===== src/rtl/floor_request_module_if.sv =====
// Bus bundle for floor_request_module: raw buttons, serve/ack inputs,
// and the registered request outputs offered to the elevator controller.
interface floor_request_module_if #(
    parameter int NUM_FLOORS = 4
);
    logic [NUM_FLOORS-1:0] bt_floor;
    logic                  req_ack;
    logic [NUM_FLOORS-1:0] floor_served;
    logic [NUM_FLOORS-1:0] memory_address_buffer;
    logic [NUM_FLOORS-1:0] pending;
    logic [NUM_FLOORS-1:0] ctrl_load;
    logic                  req_valid;

    modport master (
        output bt_floor, req_ack, floor_served,
        input  memory_address_buffer, pending, ctrl_load, req_valid
    );

    modport slave (
        input  bt_floor, req_ack, floor_served,
        output memory_address_buffer, pending, ctrl_load, req_valid
    );
endinterface


===== src/rtl/floor_request_module.sv =====
// Floor button synchronizer/debouncer, pending-request mask and one-hot request arbiter.
// Define FLOOR_RR_ARB_EN for round-robin selection; default is fixed lowest-index priority.
module floor_request_module #(
    parameter int NUM_FLOORS      = 4,
    parameter int DEBOUNCE_CYCLES = 16
) (
    input  logic                   clk,
    input  logic                   rst_n,
    floor_request_module_if.slave  bus
);
    localparam int CW = $clog2(DEBOUNCE_CYCLES);
    localparam int PW = $clog2(NUM_FLOORS);
    localparam logic [CW-1:0] CNT_LAST = CW'(DEBOUNCE_CYCLES - 1);

    typedef enum logic [1:0] {IDLE, OFFER, BUSY} state_t;

    logic [NUM_FLOORS-1:0] sync_p0, sync_p1;
    logic [NUM_FLOORS-1:0] level_p2, level_p3;
    logic [CW-1:0]         cnt [NUM_FLOORS];
    logic [NUM_FLOORS-1:0] rise;
    logic [NUM_FLOORS-1:0] pending_q, mab_q;
    logic [NUM_FLOORS-1:0] load_q, load_n;
    logic [NUM_FLOORS-1:0] avail;
    logic                  valid_q, valid_n;
    logic                  hit;
    logic [PW-1:0]         sel;
    state_t                state, state_n;

    function automatic logic is_one_hot(input logic [NUM_FLOORS-1:0] v);
        return (v != '0) && ((v & (v - NUM_FLOORS'(1))) == '0);
    endfunction

`ifdef FLOOR_RR_ARB_EN
    logic [PW-1:0] ptr, ptr_n;

    // Rank each set bit by its upward distance from the slot after the last grant.
    function automatic logic [PW-1:0] pick(input logic [NUM_FLOORS-1:0] v,
                                           input logic [PW-1:0] last);
        int best;
        int dist;
        logic [PW-1:0] idx;
        best = NUM_FLOORS;
        idx  = '0;
        for (int i = 0; i < NUM_FLOORS; i++) begin
            dist = (i - int'(last) - 1 + 2 * NUM_FLOORS) % NUM_FLOORS;
            if (v[i] && dist < best) begin
                best = dist;
                idx  = PW'(i);
            end
        end
        return idx;
    endfunction

    assign sel = pick(avail, ptr);
`else
    function automatic logic [PW-1:0] pick(input logic [NUM_FLOORS-1:0] v);
        logic [PW-1:0] idx;
        idx = '0;
        for (int i = NUM_FLOORS - 1; i >= 0; i--) begin
            if (v[i]) idx = PW'(i);
        end
        return idx;
    endfunction

    assign sel = pick(avail);
`endif

    // Stages p0/p1: metastability synchronizer; p2: debounced level; p3: delayed level for edge detect
    always_ff @(posedge clk or negedge rst_n) begin
        if (!rst_n) begin
            sync_p0  <= '0;
            sync_p1  <= '0;
            level_p2 <= '0;
            level_p3 <= '0;
            for (int i = 0; i < NUM_FLOORS; i++) cnt[i] <= '0;
        end else begin
            sync_p0  <= bus.bt_floor;
            sync_p1  <= sync_p0;
            level_p3 <= level_p2;
            for (int i = 0; i < NUM_FLOORS; i++) begin
                if (sync_p1[i] == level_p2[i]) begin
                    cnt[i] <= '0;
                end else if (cnt[i] == CNT_LAST) begin
                    cnt[i]      <= '0;
                    level_p2[i] <= ~level_p2[i];
                end else begin
                    cnt[i] <= cnt[i] + CW'(1);
                end
            end
        end
    end

    assign rise = level_p2 & ~level_p3;

    // Serve wins over a same-cycle press on the same floor.
    always_ff @(posedge clk or negedge rst_n) begin
        if (!rst_n) begin
            pending_q <= '0;
            mab_q     <= '0;
        end else begin
            pending_q <= (pending_q | rise) & ~bus.floor_served;
            mab_q     <= is_one_hot(level_p2) ? level_p2 : '0;
        end
    end

    assign avail = pending_q & ~bus.floor_served;
    assign hit   = |(bus.floor_served & load_q);

    always_comb begin
        state_n = state;
        load_n  = load_q;
        valid_n = valid_q;
`ifdef FLOOR_RR_ARB_EN
        ptr_n   = ptr;
`endif
        case (state)
            IDLE: begin
                load_n  = '0;
                valid_n = 1'b0;
                if (avail != '0) begin
                    load_n[sel] = 1'b1;
                    valid_n     = 1'b1;
                    state_n     = OFFER;
`ifdef FLOOR_RR_ARB_EN
                    ptr_n       = sel;
`endif
                end
            end
            OFFER: begin
                // A serve on the offered floor withdraws the offer even if acked now.
                if (hit) begin
                    load_n  = '0;
                    valid_n = 1'b0;
                    state_n = IDLE;
                end else if (bus.req_ack) begin
                    valid_n = 1'b0;
                    state_n = BUSY;
                end
            end
            BUSY: begin
                if (hit) begin
                    load_n  = '0;
                    state_n = IDLE;
                end
            end
            default: begin
                load_n  = '0;
                valid_n = 1'b0;
                state_n = IDLE;
            end
        endcase
    end

    always_ff @(posedge clk or negedge rst_n) begin
        if (!rst_n) begin
            state   <= IDLE;
            load_q  <= '0;
            valid_q <= 1'b0;
        end else begin
            state   <= state_n;
            load_q  <= load_n;
            valid_q <= valid_n;
        end
    end

`ifdef FLOOR_RR_ARB_EN
    always_ff @(posedge clk or negedge rst_n) begin
        if (!rst_n) ptr <= '0;
        else        ptr <= ptr_n;
    end
`endif

    assign bus.memory_address_buffer = mab_q;
    assign bus.pending               = pending_q;
    assign bus.ctrl_load             = load_q;
    assign bus.req_valid             = valid_q;
endmodule


===== src/flat_wrapper.sv =====
// flat-port wrapper written by rule: the top's interface ports become plain ports
module floor_request_module_flat 
#(
    parameter int NUM_FLOORS      = 4,
    parameter int DEBOUNCE_CYCLES = 16
)
  (clk, rst_n, bus_bt_floor, bus_req_ack, bus_floor_served, bus_memory_address_buffer, bus_pending, bus_ctrl_load, bus_req_valid);
  floor_request_module_if #(.NUM_FLOORS(NUM_FLOORS)) bus_i ();
  input  logic clk;
  input  logic rst_n;
  input wire logic [$bits(bus_i.bt_floor)-1:0] bus_bt_floor;
  input wire logic [$bits(bus_i.req_ack)-1:0] bus_req_ack;
  input wire logic [$bits(bus_i.floor_served)-1:0] bus_floor_served;
  output wire logic [$bits(bus_i.memory_address_buffer)-1:0] bus_memory_address_buffer;
  output wire logic [$bits(bus_i.pending)-1:0] bus_pending;
  output wire logic [$bits(bus_i.ctrl_load)-1:0] bus_ctrl_load;
  output wire logic [$bits(bus_i.req_valid)-1:0] bus_req_valid;
  assign bus_i.bt_floor = bus_bt_floor;
  assign bus_i.req_ack = bus_req_ack;
  assign bus_i.floor_served = bus_floor_served;
  assign bus_memory_address_buffer = bus_i.memory_address_buffer;
  assign bus_pending = bus_i.pending;
  assign bus_ctrl_load = bus_i.ctrl_load;
  assign bus_req_valid = bus_i.req_valid;
  floor_request_module #(.NUM_FLOORS(NUM_FLOORS), .DEBOUNCE_CYCLES(DEBOUNCE_CYCLES)) u_core (.clk(clk), .rst_n(rst_n), .bus(bus_i));
endmodule

===== config.mk =====
export PLATFORM = ihp-sg13g2
export DESIGN_NAME = floor_request_module_flat
export DESIGN_NICKNAME = d
export VERILOG_FILES = /design/src/rtl/floor_request_module_if.sv /design/src/rtl/floor_request_module.sv /design/src/flat_wrapper.sv
export SDC_FILE = /design/constraint.sdc
export NUM_CORES = 1
export LEC_CHECK = 0
export BUFFER_PORTS_ARGS = -buffer_cell sg13g2_buf_2
export CAP_MARGIN = 10
export CORE_ASPECT_RATIO = 0.8
export CORE_UTILIZATION = 55
export CTS_CLUSTER_DIAMETER = 100
export CTS_CLUSTER_SIZE = 8
export DETAILED_ROUTE_END_ITERATION = 10
export GPL_TIMING_DRIVEN = 0
export PLACE_DENSITY = 0.8
export SYNTH_ARGS = -nofsm -noshare
export SYNTH_HDL_FRONTEND = slang
export SYNTH_SLANG_ARGS = --single-unit

===== constraint.sdc =====
create_clock -name clk -period 2.42 [get_ports clk]
set_clock_uncertainty 0.1 [all_clocks]
set_input_delay 0.242 -clock clk [delete_from_list [all_inputs] [get_ports clk]]
set_output_delay 0.242 -clock clk [all_outputs]
set_load 0.02 [all_outputs]

## After elaboration in Yosys (flattened, before gate mapping)

Index checks and enable logic that the tools add are counted.

- Flip-flop bits (word level): 47
- Word-level logic and storage cells: 95
- Output and inout bits: 13
- Input bits: 11

- Reductions and logical operators: 14
- Multiplexer cells: 27
- Equality and inequality tests: 14
- Order comparisons: 2
- Add/sub/neg operators: 5
- Bitwise gates (word level): 17

Operator list:

| cell | number |
|---|---|
| $mux 4 | 11 |
| $and 4x4->4 | 5 |
| $add 4x1->4 const B | 4 |
| $eq 4x4->1 const B | 4 |
| $mux 2 | 8 |
| $reduce_and 2->1 | 5 |
| $not 1->1 | 9 |
| $not 4->4 | 2 |
| $pmux 4 s2 | 1 |
| $reduce_bool 4->1 | 2 |
| $ne 2x1->1 const B | 3 |
| $pmux 2 s3 | 1 |
| $eq 1x1->1 | 4 |
| $logic_not 4->1 | 1 |
| $mux 1 | 4 |
| $or 4x4->4 | 1 |
| $reduce_or 4->1 | 1 |
| $sub 4x1->4 const B | 1 |
| $lt 2x3->1 const B | 1 |
| $ne 3x2->1 const B | 1 |
| $pmux 1 s3 | 1 |
| $reduce_and 3->1 | 1 |
| $demux 1 s2 | 1 |
| $eq 2x1->1 const B | 1 |
| other kinds (5) | 6 |

## Logic depth before layout (Yosys ltp)

Gate-level depths: netlist of run 1.

- Word-level depth: 12
- Depth in mapped cells: 4
- Gate-level depth less buffers: 4

## Worst setup path after synthesis of run 1

OpenSTA, ideal clock, no wires.

- Path type: input -> register
- From: in bus_floor_served[3]
- To: reg u_core.valid_q, in the netlist u_core.bus.req_valid
- Slack: 1.594 ns
- Required time: 2.197 ns
- Path buffers: 0
- Data arrival time: 0.603 ns
- Cell stages on the path: 4
- Setup time: 0.123 ns
- Cells stage by stage: nand2b_1 > nand4_1 > o21ai_1 > o21ai_1

- Cells in the longest elaborated chain, start to end: 5
- Elaborated cells on any way between the ends: 10
- Classes of those cells: eq/ne: 1; mux: 3; bitwise: 3; reduce/logical: 3

RTL lines:

| what | line | source |
|---|---|---|
| start, declared | flat_wrapper.sv:13 | `input wire logic [$bits(bus_i.floor_served)-1:0] bus_floor_served;` |
| $not 4->4 | floor_request_module.sv:106 | `assign avail = pending_q & ~bus.floor_served;` |
| $and 4x4->4 | floor_request_module.sv:106 |  |
| $reduce_bool 4->1 | floor_request_module.sv:120 | `if (avail != '0) begin` |
| $mux 1 | floor_request_module.sv:120 |  |
| $pmux 1 s3 | floor_request_module.sv:116 | `case (state)` |
| end signal, assigned | floor_request_module.sv:162 | `valid_q <= valid_n;` |
| end, declared | floor_request_module.sv:24 | `logic valid_q, valid_n;` |

Parallel ways exist; a longest one is shown, timed or not.
A chain may end at the register's enable or synchronous reset.

==> results of run 1 <==
## worst max-delay path by stage
stage / startpoint / end
5_1_grt: rst_n / u_core.cnt[2]
2_1_floorplan: bus_floor_served[3] / u_core.bus.req_valid
3_3_place_gp: rst_n / u_core.cnt[3]
3_5_place_dp: rst_n / u_core.cnt[0]
4_1_cts: rst_n / u_core.cnt[2]
6_report: rst_n / u_core.cnt[2]
## cell usage after synthesis, drive strengths merged, types with 4 or more instances
| master | n |
|---|---|
| a21oi | 6 |
| dfrbpq | 47 |
| inv | 8 |
| mux2 | 4 |
| nand2 | 15 |
| nand2b | 5 |
| nand3 | 4 |
| nand4 | 7 |
| nor2 | 22 |
| o21ai | 6 |
| xnor2 | 8 |
| xor2 | 9 |
## area by class of cell
type                       count  area (µm²)  share of cell area (%)
clock buffer                   9         131                    3.41
clock inverter                 1        5.44                   0.142
inverter                       8        43.5                    1.14
multi-input combinational     99        1010                    26.3
sequential                    47        2300                    60.2
timing repair buffer          36         339                    8.87
## power by group through the flow
stage	Sequential, µW	Combinational, µW	Clock, µW
after floorplan	1120	44.6	0
after global placement	1120	73.7	0
after detailed placement	1120	80.6	0
after CTS	1110	84.0	300
after global routing	1110	94.1	328
final	1110	84.1	293
## repair_timing
| action | CTS | global route |
|---|---|---|
| resized for setup | 0 | 0 |
| endpoints found under the setup margin | 0 | 0 |
| hold buffers | 3 | 1 |
| endpoints found under the hold margin | 3 | 1 |
## layer usage
layer   vias up  wire (µm)  GRT usage [%]
Metal3       19       1860           8.41
Metal2      522       2740           14.8
Metal4        0         70         0.0734
Metal5        -          0              0
Metal1      649          -              -
## metrics by stage
| stage | std cells | total power, µW |
|---|---|---|
| 2_1_floorplan | 154 | 1170 |
| 3_3_place_gp | 177 | 1190 |
| 3_5_place_dp | 186 | 1200 |
| 4_1_cts | 199 | 1490 |
| 5_1_grt | 200 | 1530 |
| 6_report | 200 | 1490 |
## cell families (layout without fill, tap and decap cells)
| group | after synthesis | after routing | share of synthesized area, % |
|---|---|---|---|
| xor+xnor | 17 | 17 | 7.36 |
| mux | 4 | 4 | 2.17 |
| simple gates | 64 | 64 | 16.6 |
| buf+inv | 8 | 54 | 1.30 |
| compound gates | 14 | 14 | 3.90 |
| flops | 47 | 47 | 68.7 |
## sequential cells by signal, indices dropped and copies added, names as in the netlist
name	cells
u_core.bus.pending	4
u_core.bus.ctrl_load	4
u_core.sync_p0	4
u_core.level_p2	4
u_core.level_p3	4
u_core.bus.req_valid	1
u_core.cnt	16
u_core.bus.memory_address_buffer	4
u_core.sync_p1	4
u_core.state	2
## worst max-delay path: cells and delay by family
kind / cells / cell delay (ns)
buf+inv: 4 / 0.64
==> implementation parameters, run 1 <==
Parameter                              Value

Run status
  Outcome    completed

Logic synthesis
  Area of the mapped netlist    ~3400 µm²
  Top area cells in the synthesized netlist    dfrbpq_1, nor2_1, xor2_1, xnor2_1, nand2_1
  Seq cells post-synth    47
  Yosys warns    1
  Most used DFF post-synth    dfrbpq_1
  Sequential share of the synthesized area    a little under 70%
  Cell count after synthesis    around 150
  Largest area contributor in the synthesized netlist    dfrbpq_1
  Post-synth top area share    68.7%
  Average size of a mapped cell    approximately 22 µm²
  Post-synthesis cell type count    20
  Net count after synthesis    between 150 and 200

Critical path
  Largest stage delay on the critical path    between 0.2 and 0.3 ns
  Kind of critical path    input port to async pin
  Crit start category    input port
  Flop-to-flop setup slack    about 1.5 ns
  Required time reported for the critical path endpoint    about 2.4 ns
  Crit path arrival time    ~0.88 ns
  Peak fanout along the critical path    8
  Critical path's most frequent cell    buf_1
  Critical Path, Cell by Cell    buf_2 -> buf_1 -> buf_1 -> buf_1
  Nature of the critical path endpoint    async pin
  Endpoint of the worst register-to-register path    u_core.bus.ctrl_load[3]
  Crit-path slowest cell    buf_1
  Beginning of the worst register-to-register path    u_core.state[1]
  Number of cells traversed by the worst register-to-register path    4

Timing
  Setup TNS Final    0 ns
  Worst slew pin tran    between 0.2 and 0.25 ns
  Count of final hold-check violations    0
  Count of final max-slew check failures    0
  Timing-limited maximum frequency    around 1100 MHz
  Setup slack after layout    1.48 ns
  Unrepaired setup endpoints after global routing    no
  Final min period    0.936 ns
  Period utilization    just under 40%
  Total of endpoints with negative setup slack in the final report    0
  Final-layout worst hold slack    around 0.043 ns
  Number of max-fanout violations in the final report    0
  Worst slew margin    approximately 90%

Clocking
  CTS clock-pin slew for the worst setup and hold paths    ~0.050 ns
  Clock sink total    47
  Insertion delay to the later sink of the worst-skew pair    between 0.2 and 0.25 ns
  H-tree lvl count    3
  Library cell used as clock root buffer    buf_4
  CTS tree    built
  Post-CTS setup buffer count    0
  Number of buffers created by CTS    9
  Maximum number of buffers from clock root to sink    2

Floorplanning
  Placeable core region    between 5000 and 6000 µm²
  Tapcells    0
  Num ports    24
  Overall die area    ~13000 µm²
  Row cnt    18
  Initial Util    a little under three fifths
  Die outline height    ~100 µm
  Horizontal extent of the die    between 100 and 150 µm

Drt
  Number of vias per cell    slightly below 6
  Count of nets left with antenna violations after detail routing    0
  Routed length per instance    ~23 µm
  Number of vias after detailed routing    around 1200
  DRC viols    0
  Pre-Repair DR Iteration Count    4
  Iter 0 DRT Violations    34
  Total wire length    approximately 4700 µm

Global route
  Number of antenna violations at the first check in global routing    0
  Global-route wire length before repair    7890 µm
  Number of global-route vias before repair    around 1300
  Largest net degree at the start of global routing    9
  Total congestion overflow    0
  Total global routing track utilization    approximately 5.6%

Placed design
  Instance area after placement    roughly 3600 µm²
  Worst-case setup slack after placement    around 1.2 ns
  Count of input and output buffers    23
  RePlAce Congestion    0.466
  HPWL Detailed    3690 µm

Worst hold path
  Classification of the worst-slack hold path    input port to flop
  End of the worst hold path    u_core.bus.pending[0]
  Startpoint of the most critical hold path    bus_floor_served[0]
  Instance count along the most critical hold path    2

Layout
  Antenna cells    0
  Core utilization of the finished layout    between 60% and 70%
  Share of layout cells above drive strength 1    17.0%
  Layout overhead on the synthesized area    14.2%
  Most frequent standard cell in the layout excluding fill and tap cells    dfrbpq_1
  Commonest non-fill, non-tap cells in the layout    dfrbpq_1, buf_2, nor2_1
  Post-route cell area    between 3000 and 4000 µm²
  Number of nets at the end of the flow    about 210
  FILL cells    275

Power
  Part of the power in registers    between 70% and 80%
  Logic pwr share    between 5 and 6%
  PwrDens    388 nW/µm²
  Switching part of the total power    14.8%
  Internal power    1270 µW
  Clock power frac    approximately a fifth
  Reported leakage power    ~0.15 µW
  Worst IR drop on VDD    ~2.3 mV
  Switching power total    221 µW

Job
  Maximum capacitance violations    0
Power figures use the tool's default switching activity.
==> inputs of run 2 (changes only) <==
--- a/config.mk
+++ b/config.mk
@@ -5,6 +5,7 @@
 export SDC_FILE = /design/constraint.sdc
 export NUM_CORES = 1
 export LEC_CHECK = 0
+export ABC_AREA = 1
 export BUFFER_PORTS_ARGS = -buffer_cell sg13g2_buf_2
 export CAP_MARGIN = 10
 export CORE_ASPECT_RATIO = 0.8
@@ -13,7 +14,7 @@
 export CTS_CLUSTER_SIZE = 8
 export DETAILED_ROUTE_END_ITERATION = 10
 export GPL_TIMING_DRIVEN = 0
-export PLACE_DENSITY = 0.8
+export PLACE_DENSITY = 0.79
 export SYNTH_ARGS = -nofsm -noshare
 export SYNTH_HDL_FRONTEND = slang
 export SYNTH_SLANG_ARGS = --single-unit
==> constraint.sdc (replaced) <==
create_clock -name clk -period 0.9 [get_ports clk]
set_clock_uncertainty 0.1 [all_clocks]
set_input_delay 0.09 -clock clk [delete_from_list [all_inputs] [get_ports clk]]
set_output_delay 0.09 -clock clk [all_outputs]
set_load 0.02 [all_outputs]
==> implementation parameters, run 2 <==
Parameter                              Value

Logic synthesis
  Sequential share of the synthesized area    67.3% (-1.4 points)
  Cell count after synthesis    185 (+20%)
  Area of the mapped netlist    3420 µm² (+2.1%)
  Post-synth top area share    67.3% (-1.4 points)
  Seq cells post-synth    47 (unchanged)
  Yosys warns    1 (unchanged)
  Largest area contributor in the synthesized netlist    dfrbpq_1
  Commonest cells in the synthesized netlist    dfrbpq_1, inv_1, nand2_1, nor2_1
  Post-synthesis cell type count    17 (-15%)
  Top area cells in the synthesized netlist    dfrbpq_1, nand2_1, inv_1, nor2_1, nand2_2
  Most used DFF post-synth    dfrbpq_1
  Most frequently used cell type in the post-synthesis netlist    dfrbpq_1
  Net count after synthesis    196 (+19%)
  Average size of a mapped cell    18.5 µm² (-15%)

Critical path
  Required time reported for the critical path endpoint    0.90 ns (-1.46 ns)
  Peak fanout along the critical path    4 (-4)
  CP Capture Point    u_core.bus.ctrl_load[0]
  Crit path arrival time    0.83 ns (-0.05 ns)
  Largest stage delay on the critical path    0.19 ns (-0.06 ns)
  Launch point of the worst path    u_core.bus.ctrl_load[0]
  Endpoint of the worst register-to-register path    u_core.bus.ctrl_load[0]
  Nature of the critical path endpoint    flop
  Beginning of the worst register-to-register path    u_core.bus.ctrl_load[0]
  Number of cells traversed by the worst register-to-register path    5 (+1)
  Critical Path, Cell by Cell    nand2_2 -> nand2_2 -> nor2_2 -> o21ai_1 -> o21ai_1
  Flop-to-flop setup slack    0.06 ns (-1.44 ns)
  Crit start category    flop
  Kind of critical path    flop to flop
  Crit-path slowest cell    dfrbpq_2

Global route
  Routing usage on Metal4    0% (-0.073 points)
  Number of global-route vias before repair    1369 (+9.4%)
  GR Metal2 Demand/Resource    15.4% (+0.68 points)
  Top Usage Layer GRT    Metal2
  Metal3 Track Usage GR    8.50% (+0.093 points)
  Global-route wire length before repair    8110 µm (+2.8%)
  Number of antenna violations at the first check in global routing    0 (unchanged)
  Largest net degree at the start of global routing    9 (unchanged)
  Total congestion overflow    0 (unchanged)
  Total global routing track utilization    5.71% (+0.080 points)

Layout
  Post-route cell area    3980 µm² (+3.9%)
  Post-route non-filler standard cell count    236 (+18%)
  Commonest non-fill, non-tap cells in the layout    dfrbpq_1, inv_1, nand2_1
  Number of nets at the end of the flow    248 (+17%)
  Layout overhead on the synthesized area    16.2%
  FILL cells    284 (+3.3%)
  Largest register by flop count    u_core.cnt
  Core utilization of the finished layout    66.5% (+1.8 points)
  Most frequent standard cell in the layout excluding fill and tap cells    dfrbpq_1
  Share of layout cells above drive strength 1    25.8% (+8.8 points)
  Antenna cells    0 (unchanged)
  Max reg flops    16 (unchanged)

Power
  Internal power    3310 µW (+160%)
  Part of the power in registers    75.7% (+1.0 points)
  Worst IR drop on VDD    5.60 mV (+150%)
  PwrDens    965 nW/µm² (+150%)
  Total Power    3840 µW (+160%)
  Clock power frac    20.5% (+0.8 points)
  Switching part of the total power    13.7% (-1.1 points)
  Switching power total    527 µW (+140%)
  Reported leakage power    0.148 µW (-2.9%)
  Logic pwr share    3.8% (-1.9 points)

Floorplanning
  Initial Util    57.2% (+0.53 points)
  Row cnt    18 (unchanged)
  Overall die area    13000 µm² (+1.4%)
  Placeable core region    5980 µm² (+1.1%)
  Horizontal extent of the die    123 µm (+0.73%)
  Die outline height    106 µm (+0.68%)
  Num ports    24 (unchanged)
  Tapcells    0 (unchanged)

Clocking
  Maximum number of buffers from clock root to sink    2 (unchanged)
  CTS clock-pin slew for the worst setup and hold paths    0.05 ns (about the same)
  Number of buffers created by CTS    9 (unchanged)
  H-tree lvl count    3 (unchanged)
  Post-CTS Hold Fix Bufs    6 (+3)
  Clock sink total    47 (unchanged)
  CTS tree    built
  Insertion delay to the later sink of the worst-skew pair    0.23 ns (about the same)
  Library cell used as clock root buffer    buf_4

Placed design
  HPWL Detailed    3480 µm (-5.5%)
  Count of input and output buffers    23 (unchanged)
  Instance area after placement    3690 µm² (+1.9%)
  Number of instances in the placed design    217 (+17%)
  RePlAce Congestion    0.502 (+7.8%)

Timing
  Period utilization    93.0%
  Timing-limited maximum frequency    around 1200 MHz
  Count of final hold-check violations    2 (+2)
  Worst slew margin    91.3% (+0.89 points)
  Number of max-fanout violations in the final report    0 (unchanged)
  Final min period    0.837 ns
  Total of endpoints with negative setup slack in the final report    0 (unchanged)
  Worst slew pin tran    0.217 ns (-0.0222 ns)
  Count of final max-slew check failures    0 (unchanged)
  Final-layout worst hold slack    -0.0123 ns (-0.0549 ns)

Run status
  Outcome    complete, but fails checks
  Violated checks    hold timing

Drt
  Total wire length    4670 µm (-0.13%)
  Number of vias after detailed routing    1287 (+8.2%)
  Number of vias per cell    5.45 (-8.3%)
  Routed length per instance    19.8 µm (-15%)
  Count of nets left with antenna violations after detail routing    0 (unchanged)
  Pre-Repair DR Iteration Count    4 (unchanged)
  DRC viols    0 (unchanged)
  Iter 0 DRT Violations    59 (+74%)

Job
  Maximum capacitance violations    0 (unchanged)

Worst hold path
  Classification of the worst-slack hold path    input port to flop
-- run 2: what timing repair did --
| item | 4_1_cts | 5_1_grt |
|---|---|---|
| setup buffers | 0 | 3 |
| endpoints found under the hold margin | 9 | 2 |
| gates resized for setup | 0 | 10 |
| endpoints found under the setup margin | 0 | 7 |
-- run 2: area by class of cell --
class,instances,area (µm²),area share (%)
Sequential cell,47,2310,58.1
Clock inverter,1,5.44,0.137
Clock buffer,9,131,3.29
Multi-Input combinational cell,106,951,23.9
Timing Repair Buffer,41,394,9.90
Inverter,32,183,4.61
-- run 2: kinds of logic after synthesis --
kind of cell	Yosys count	synth area share [%]
xor gates and xnor gates	4	1.70
and+or+nand+nor	85	21.0
buffers and inverters	32	5.31
DFF	47	67.3
AOI/OAI and AO/OA	17	4.67
-- run 2: critical path, delay by kind of cell, from the launching register on --
kind	cells	cell delay, ns
AO/OA/AOI/OAI	2	0.24
AND/OR/NAND/NOR	3	0.18
flip-flops	1	0.19
-- run 2: metal layers --
layer / vias up / wire, µm / share of wire [%]
Metal4: 0 / 31 / 0.66
Metal5: - / 0 / 0
Metal2: 561 / 2660 / 57
Metal3: 8 / 1980 / 42
Metal1: 718 / - / -
-- run 2: worst min path at each step --
stage                         from               endpoint  slack, ns  depth (start not counted)
6_report       bus_floor_served[2]  u_core.bus.pending[2]      -0.01                          4
4_1_cts        bus_floor_served[2]  u_core.bus.pending[2]      -0.03                          4
2_1_floorplan      bus_bt_floor[0]      u_core.sync_p0[0]       0.02                          0
3_3_place_gp       bus_bt_floor[2]      u_core.sync_p0[2]       0.08                          1
5_1_grt        bus_floor_served[2]  u_core.bus.pending[2]      -0.02                          4
3_5_place_dp       bus_bt_floor[1]      u_core.sync_p0[1]       0.08                          1
-- run 2: per-stage QoR --
stage	hold slack, ns	setup WS [ns]	setup TNS (ns)
floorplan	0.0222	0.0772	0
global placement	0.0807	-0.0861	-3.77
detailed placement	0.0810	-0.158	-2.03
CTS	-0.0326	0.0353	0
global route	-0.0207	-0.00302	-0.00302
finish	-0.0123	0.0633	0
-- run 2: power groups by stage --
stage / Clock (µW) / Combinational, µW / Sequential [µW]
after floorplan: 0 / 62.1 / 2930
after global placement: 0 / 116 / 2930
after detailed placement: 0 / 129 / 2930
after CTS: 815 / 146 / 2900
after global routing: 895 / 167 / 2900
final: 787 / 145 / 2900
==> inputs of run 3 (changes only) <==
--- a/config.mk
+++ b/config.mk
@@ -14,7 +14,7 @@
 export CTS_CLUSTER_SIZE = 8
 export DETAILED_ROUTE_END_ITERATION = 10
 export GPL_TIMING_DRIVEN = 0
-export PLACE_DENSITY = 0.79
+export PLACE_DENSITY_LB_ADDON = 0.3
 export SYNTH_ARGS = -nofsm -noshare
 export SYNTH_HDL_FRONTEND = slang
 export SYNTH_SLANG_ARGS = --single-unit
==> implementation parameters, run 3 (synthesis gave the netlist of run 2 again) <==
Parameter                              Value

Drt
  Detail Route Metal3 WL    1940 µm (-2.1%)
  Pre-Repair DR Iteration Count    4 (unchanged)
  Total Metal4 wirelength after detailed routing    55 µm (+77%)
  Total wire length    4960 µm (+6.3%)
  Routed length per instance    20.9 µm (+5.8%)
  Number of vias after detailed routing    1309 (+1.7%)
  Iter 0 DRT Violations    38 (-36%)
  Sum of routed wire segments on Metal2    2970 µm (+12%)
  Count of nets left with antenna violations after detail routing    0 (unchanged)
  DRC viols    0 (unchanged)
  Number of vias per cell    5.52 (+1.3%)

Floorplanning
  Initial Util    57.2% (unchanged)
  Row cnt    18 (unchanged)
  Horizontal extent of the die    123 µm (unchanged)
  Placeable core region    5980 µm² (unchanged)
  Die outline height    106 µm (unchanged)
  Num ports    24 (unchanged)
  Overall die area    13000 µm² (unchanged)
  Tapcells    0 (unchanged)

Timing
  Final min period    0.892 ns (+0.0551 ns)
  Count of final hold-check violations    2 (unchanged)
  Timing-limited maximum frequency    1120 MHz (-6.2%)
  Setup TNS Final    0 ns (unchanged)
  Total of endpoints with negative setup slack in the final report    0 (unchanged)
  Unrepaired setup endpoints after global routing    yes
  Final-layout worst hold slack    -0.0150 ns (-0.00269 ns)
  Worst slew pin tran    0.234 ns (+0.0165 ns)
  Count of final max-slew check failures    0 (unchanged)
  Number of max-fanout violations in the final report    0 (unchanged)
  Period utilization    99.1% (+6.1 points)
  Worst slew margin    90.7% (-0.66 points)

Power
  Reported leakage power    0.145 µW (-1.6%)
  Worst IR drop on VDD    5.59 mV (-0.19%)
  PwrDens    963 nW/µm² (-0.14%)

Placed design
  RePlAce Congestion    0.503 (+0.18%)
  HPWL Detailed    3790 µm (+8.8%)
  Instance area after placement    3690 µm² (unchanged)
  Count of input and output buffers    23 (unchanged)

Job
  Maximum capacitance violations    0 (unchanged)

Global route
  Global-route wire length before repair    7880 µm (-2.8%)
  Number of global-route vias before repair    1321 (-3.5%)
  Number of antenna violations at the first check in global routing    0 (unchanged)
  Total congestion overflow    0 (unchanged)
  Total global routing track utilization    5.64% (-0.071 points)
  Largest net degree at the start of global routing    9 (unchanged)

Run status
  Outcome    complete, but fails checks
  Violated checks    hold timing

Clocking
  H-tree lvl count    3 (unchanged)
  Insertion delay to the later sink of the worst-skew pair    0.23 ns (about the same)
  Library cell used as clock root buffer    buf_4
  CTS clock-pin slew for the worst setup and hold paths    0.04 ns (about the same)
  Post-CTS Hold Fix Bufs    6 (unchanged)
  Maximum number of buffers from clock root to sink    2 (unchanged)
  Clock sink total    47 (unchanged)
  CTS tree    built
  Number of buffers created by CTS    9 (unchanged)

Layout
  Largest register by flop count    u_core.cnt
  Layout overhead on the synthesized area    16.6%
  Share of layout cells above drive strength 1    26.6% (+0.73 points)
  FILL cells    291 (+2.5%)
  Core utilization of the finished layout    66.7% (+0.21 points)
  Most frequent standard cell in the layout excluding fill and tap cells    dfrbpq_1
  Number of nets at the end of the flow    249 (+0.40%)
  Max reg flops    16 (unchanged)
  Antenna cells    0 (unchanged)
  Commonest non-fill, non-tap cells in the layout    dfrbpq_1, inv_1, nand2_1
  Post-route cell area    3990 µm² (+0.32%)

Critical path
  Crit start category    flop
  Kind of critical path    flop to flop
  Number of cells traversed by the worst register-to-register path    6 (+1)
  Flop-to-flop setup slack    0.008 ns (-0.06 ns)
  Endpoint of the worst register-to-register path    u_core.state[0]
  Nature of the critical path endpoint    flop
  Launch point of the worst path    u_core.bus.ctrl_load[0]
  Peak fanout along the critical path    4 (unchanged)
  CP Capture Point    u_core.state[0]
  Beginning of the worst register-to-register path    u_core.bus.ctrl_load[0]
  Crit path arrival time    0.90 ns (+0.07 ns)
  Required time reported for the critical path endpoint    0.91 ns (about the same)

Worst hold path
  Classification of the worst-slack hold path    input port to flop
  Startpoint of the most critical hold path    bus_floor_served[2]
## run 3: cell types whose count changed in the layout (fill, tap and decap cells not counted)
cell      change
dfrbpq_2      +2
a21oi_1       -1
a21oi_2       +1
buf_1         +1
nand2_1       +1
nand2_2       -1
dfrbpq_1      -2
## run 3: layout make-up
| class | instances | area (µm²) | area share (%) |
|---|---|---|---|
| Multi-Input combinational cell | 106 | 953 | 23.9 |
| Inverter | 32 | 183 | 4.60 |
| Clock buffer | 9 | 131 | 3.28 |
| Sequential cell | 47 | 2320 | 58.1 |
| Timing Repair Buffer | 42 | 401 | 10.1 |
| Clock inverter | 1 | 5.44 | 0.136 |
## run 3: metrics by stage
stage               setup slack [ns]  cells  total power, µW
floorplan                     0.0772    185             2990
global placement             -0.0718    208             3050
detailed placement            -0.159    217             3070
CTS                           0.0268    233             3860
global route                 -0.0345    237             3960
finish                       0.00816    237             3840
## run 3: report_power, final
part,switching (µW),internal (µW)
clock network,419,370
logic,88.3,59.9
registers,24.6,2880
total,531,3310
## run 3: repair_timing
item,CTS,global route
endpoints found under the setup margin,0,10
gates resized for setup,0,12
hold endpoints to repair,9,2
setup buffers,0,4
## run 3: worst min-delay path by stage
stage                     cells after the start                    end  slack [ns]
after floorplan                               0      u_core.sync_p0[0]        0.02
after global placement                        1      u_core.sync_p0[0]        0.08
after detailed placement                      1      u_core.sync_p0[0]        0.08
after CTS                                     4  u_core.bus.pending[2]       -0.03
after global routing                          4  u_core.bus.pending[2]       -0.03
final                                         4  u_core.bus.pending[2]       -0.01
## run 3: worst max-delay path, cell delays in order, from the launching register on
cell and delay (ns):
dfrbpq_2 0.19, nand2_2 0.04, nand2_2 0.05, nor2_2 0.10, nand3_1 0.15, buf_1 0.12, nand2_1 0.03
## run 3: per-layer routing
layer	vias up	track usage, %	part of all wire, %
Metal1	718	-	-
Metal2	578	16.1	60
Metal3	13	7.81	39
Metal4	0	0	1.1
Metal5	-	0	0
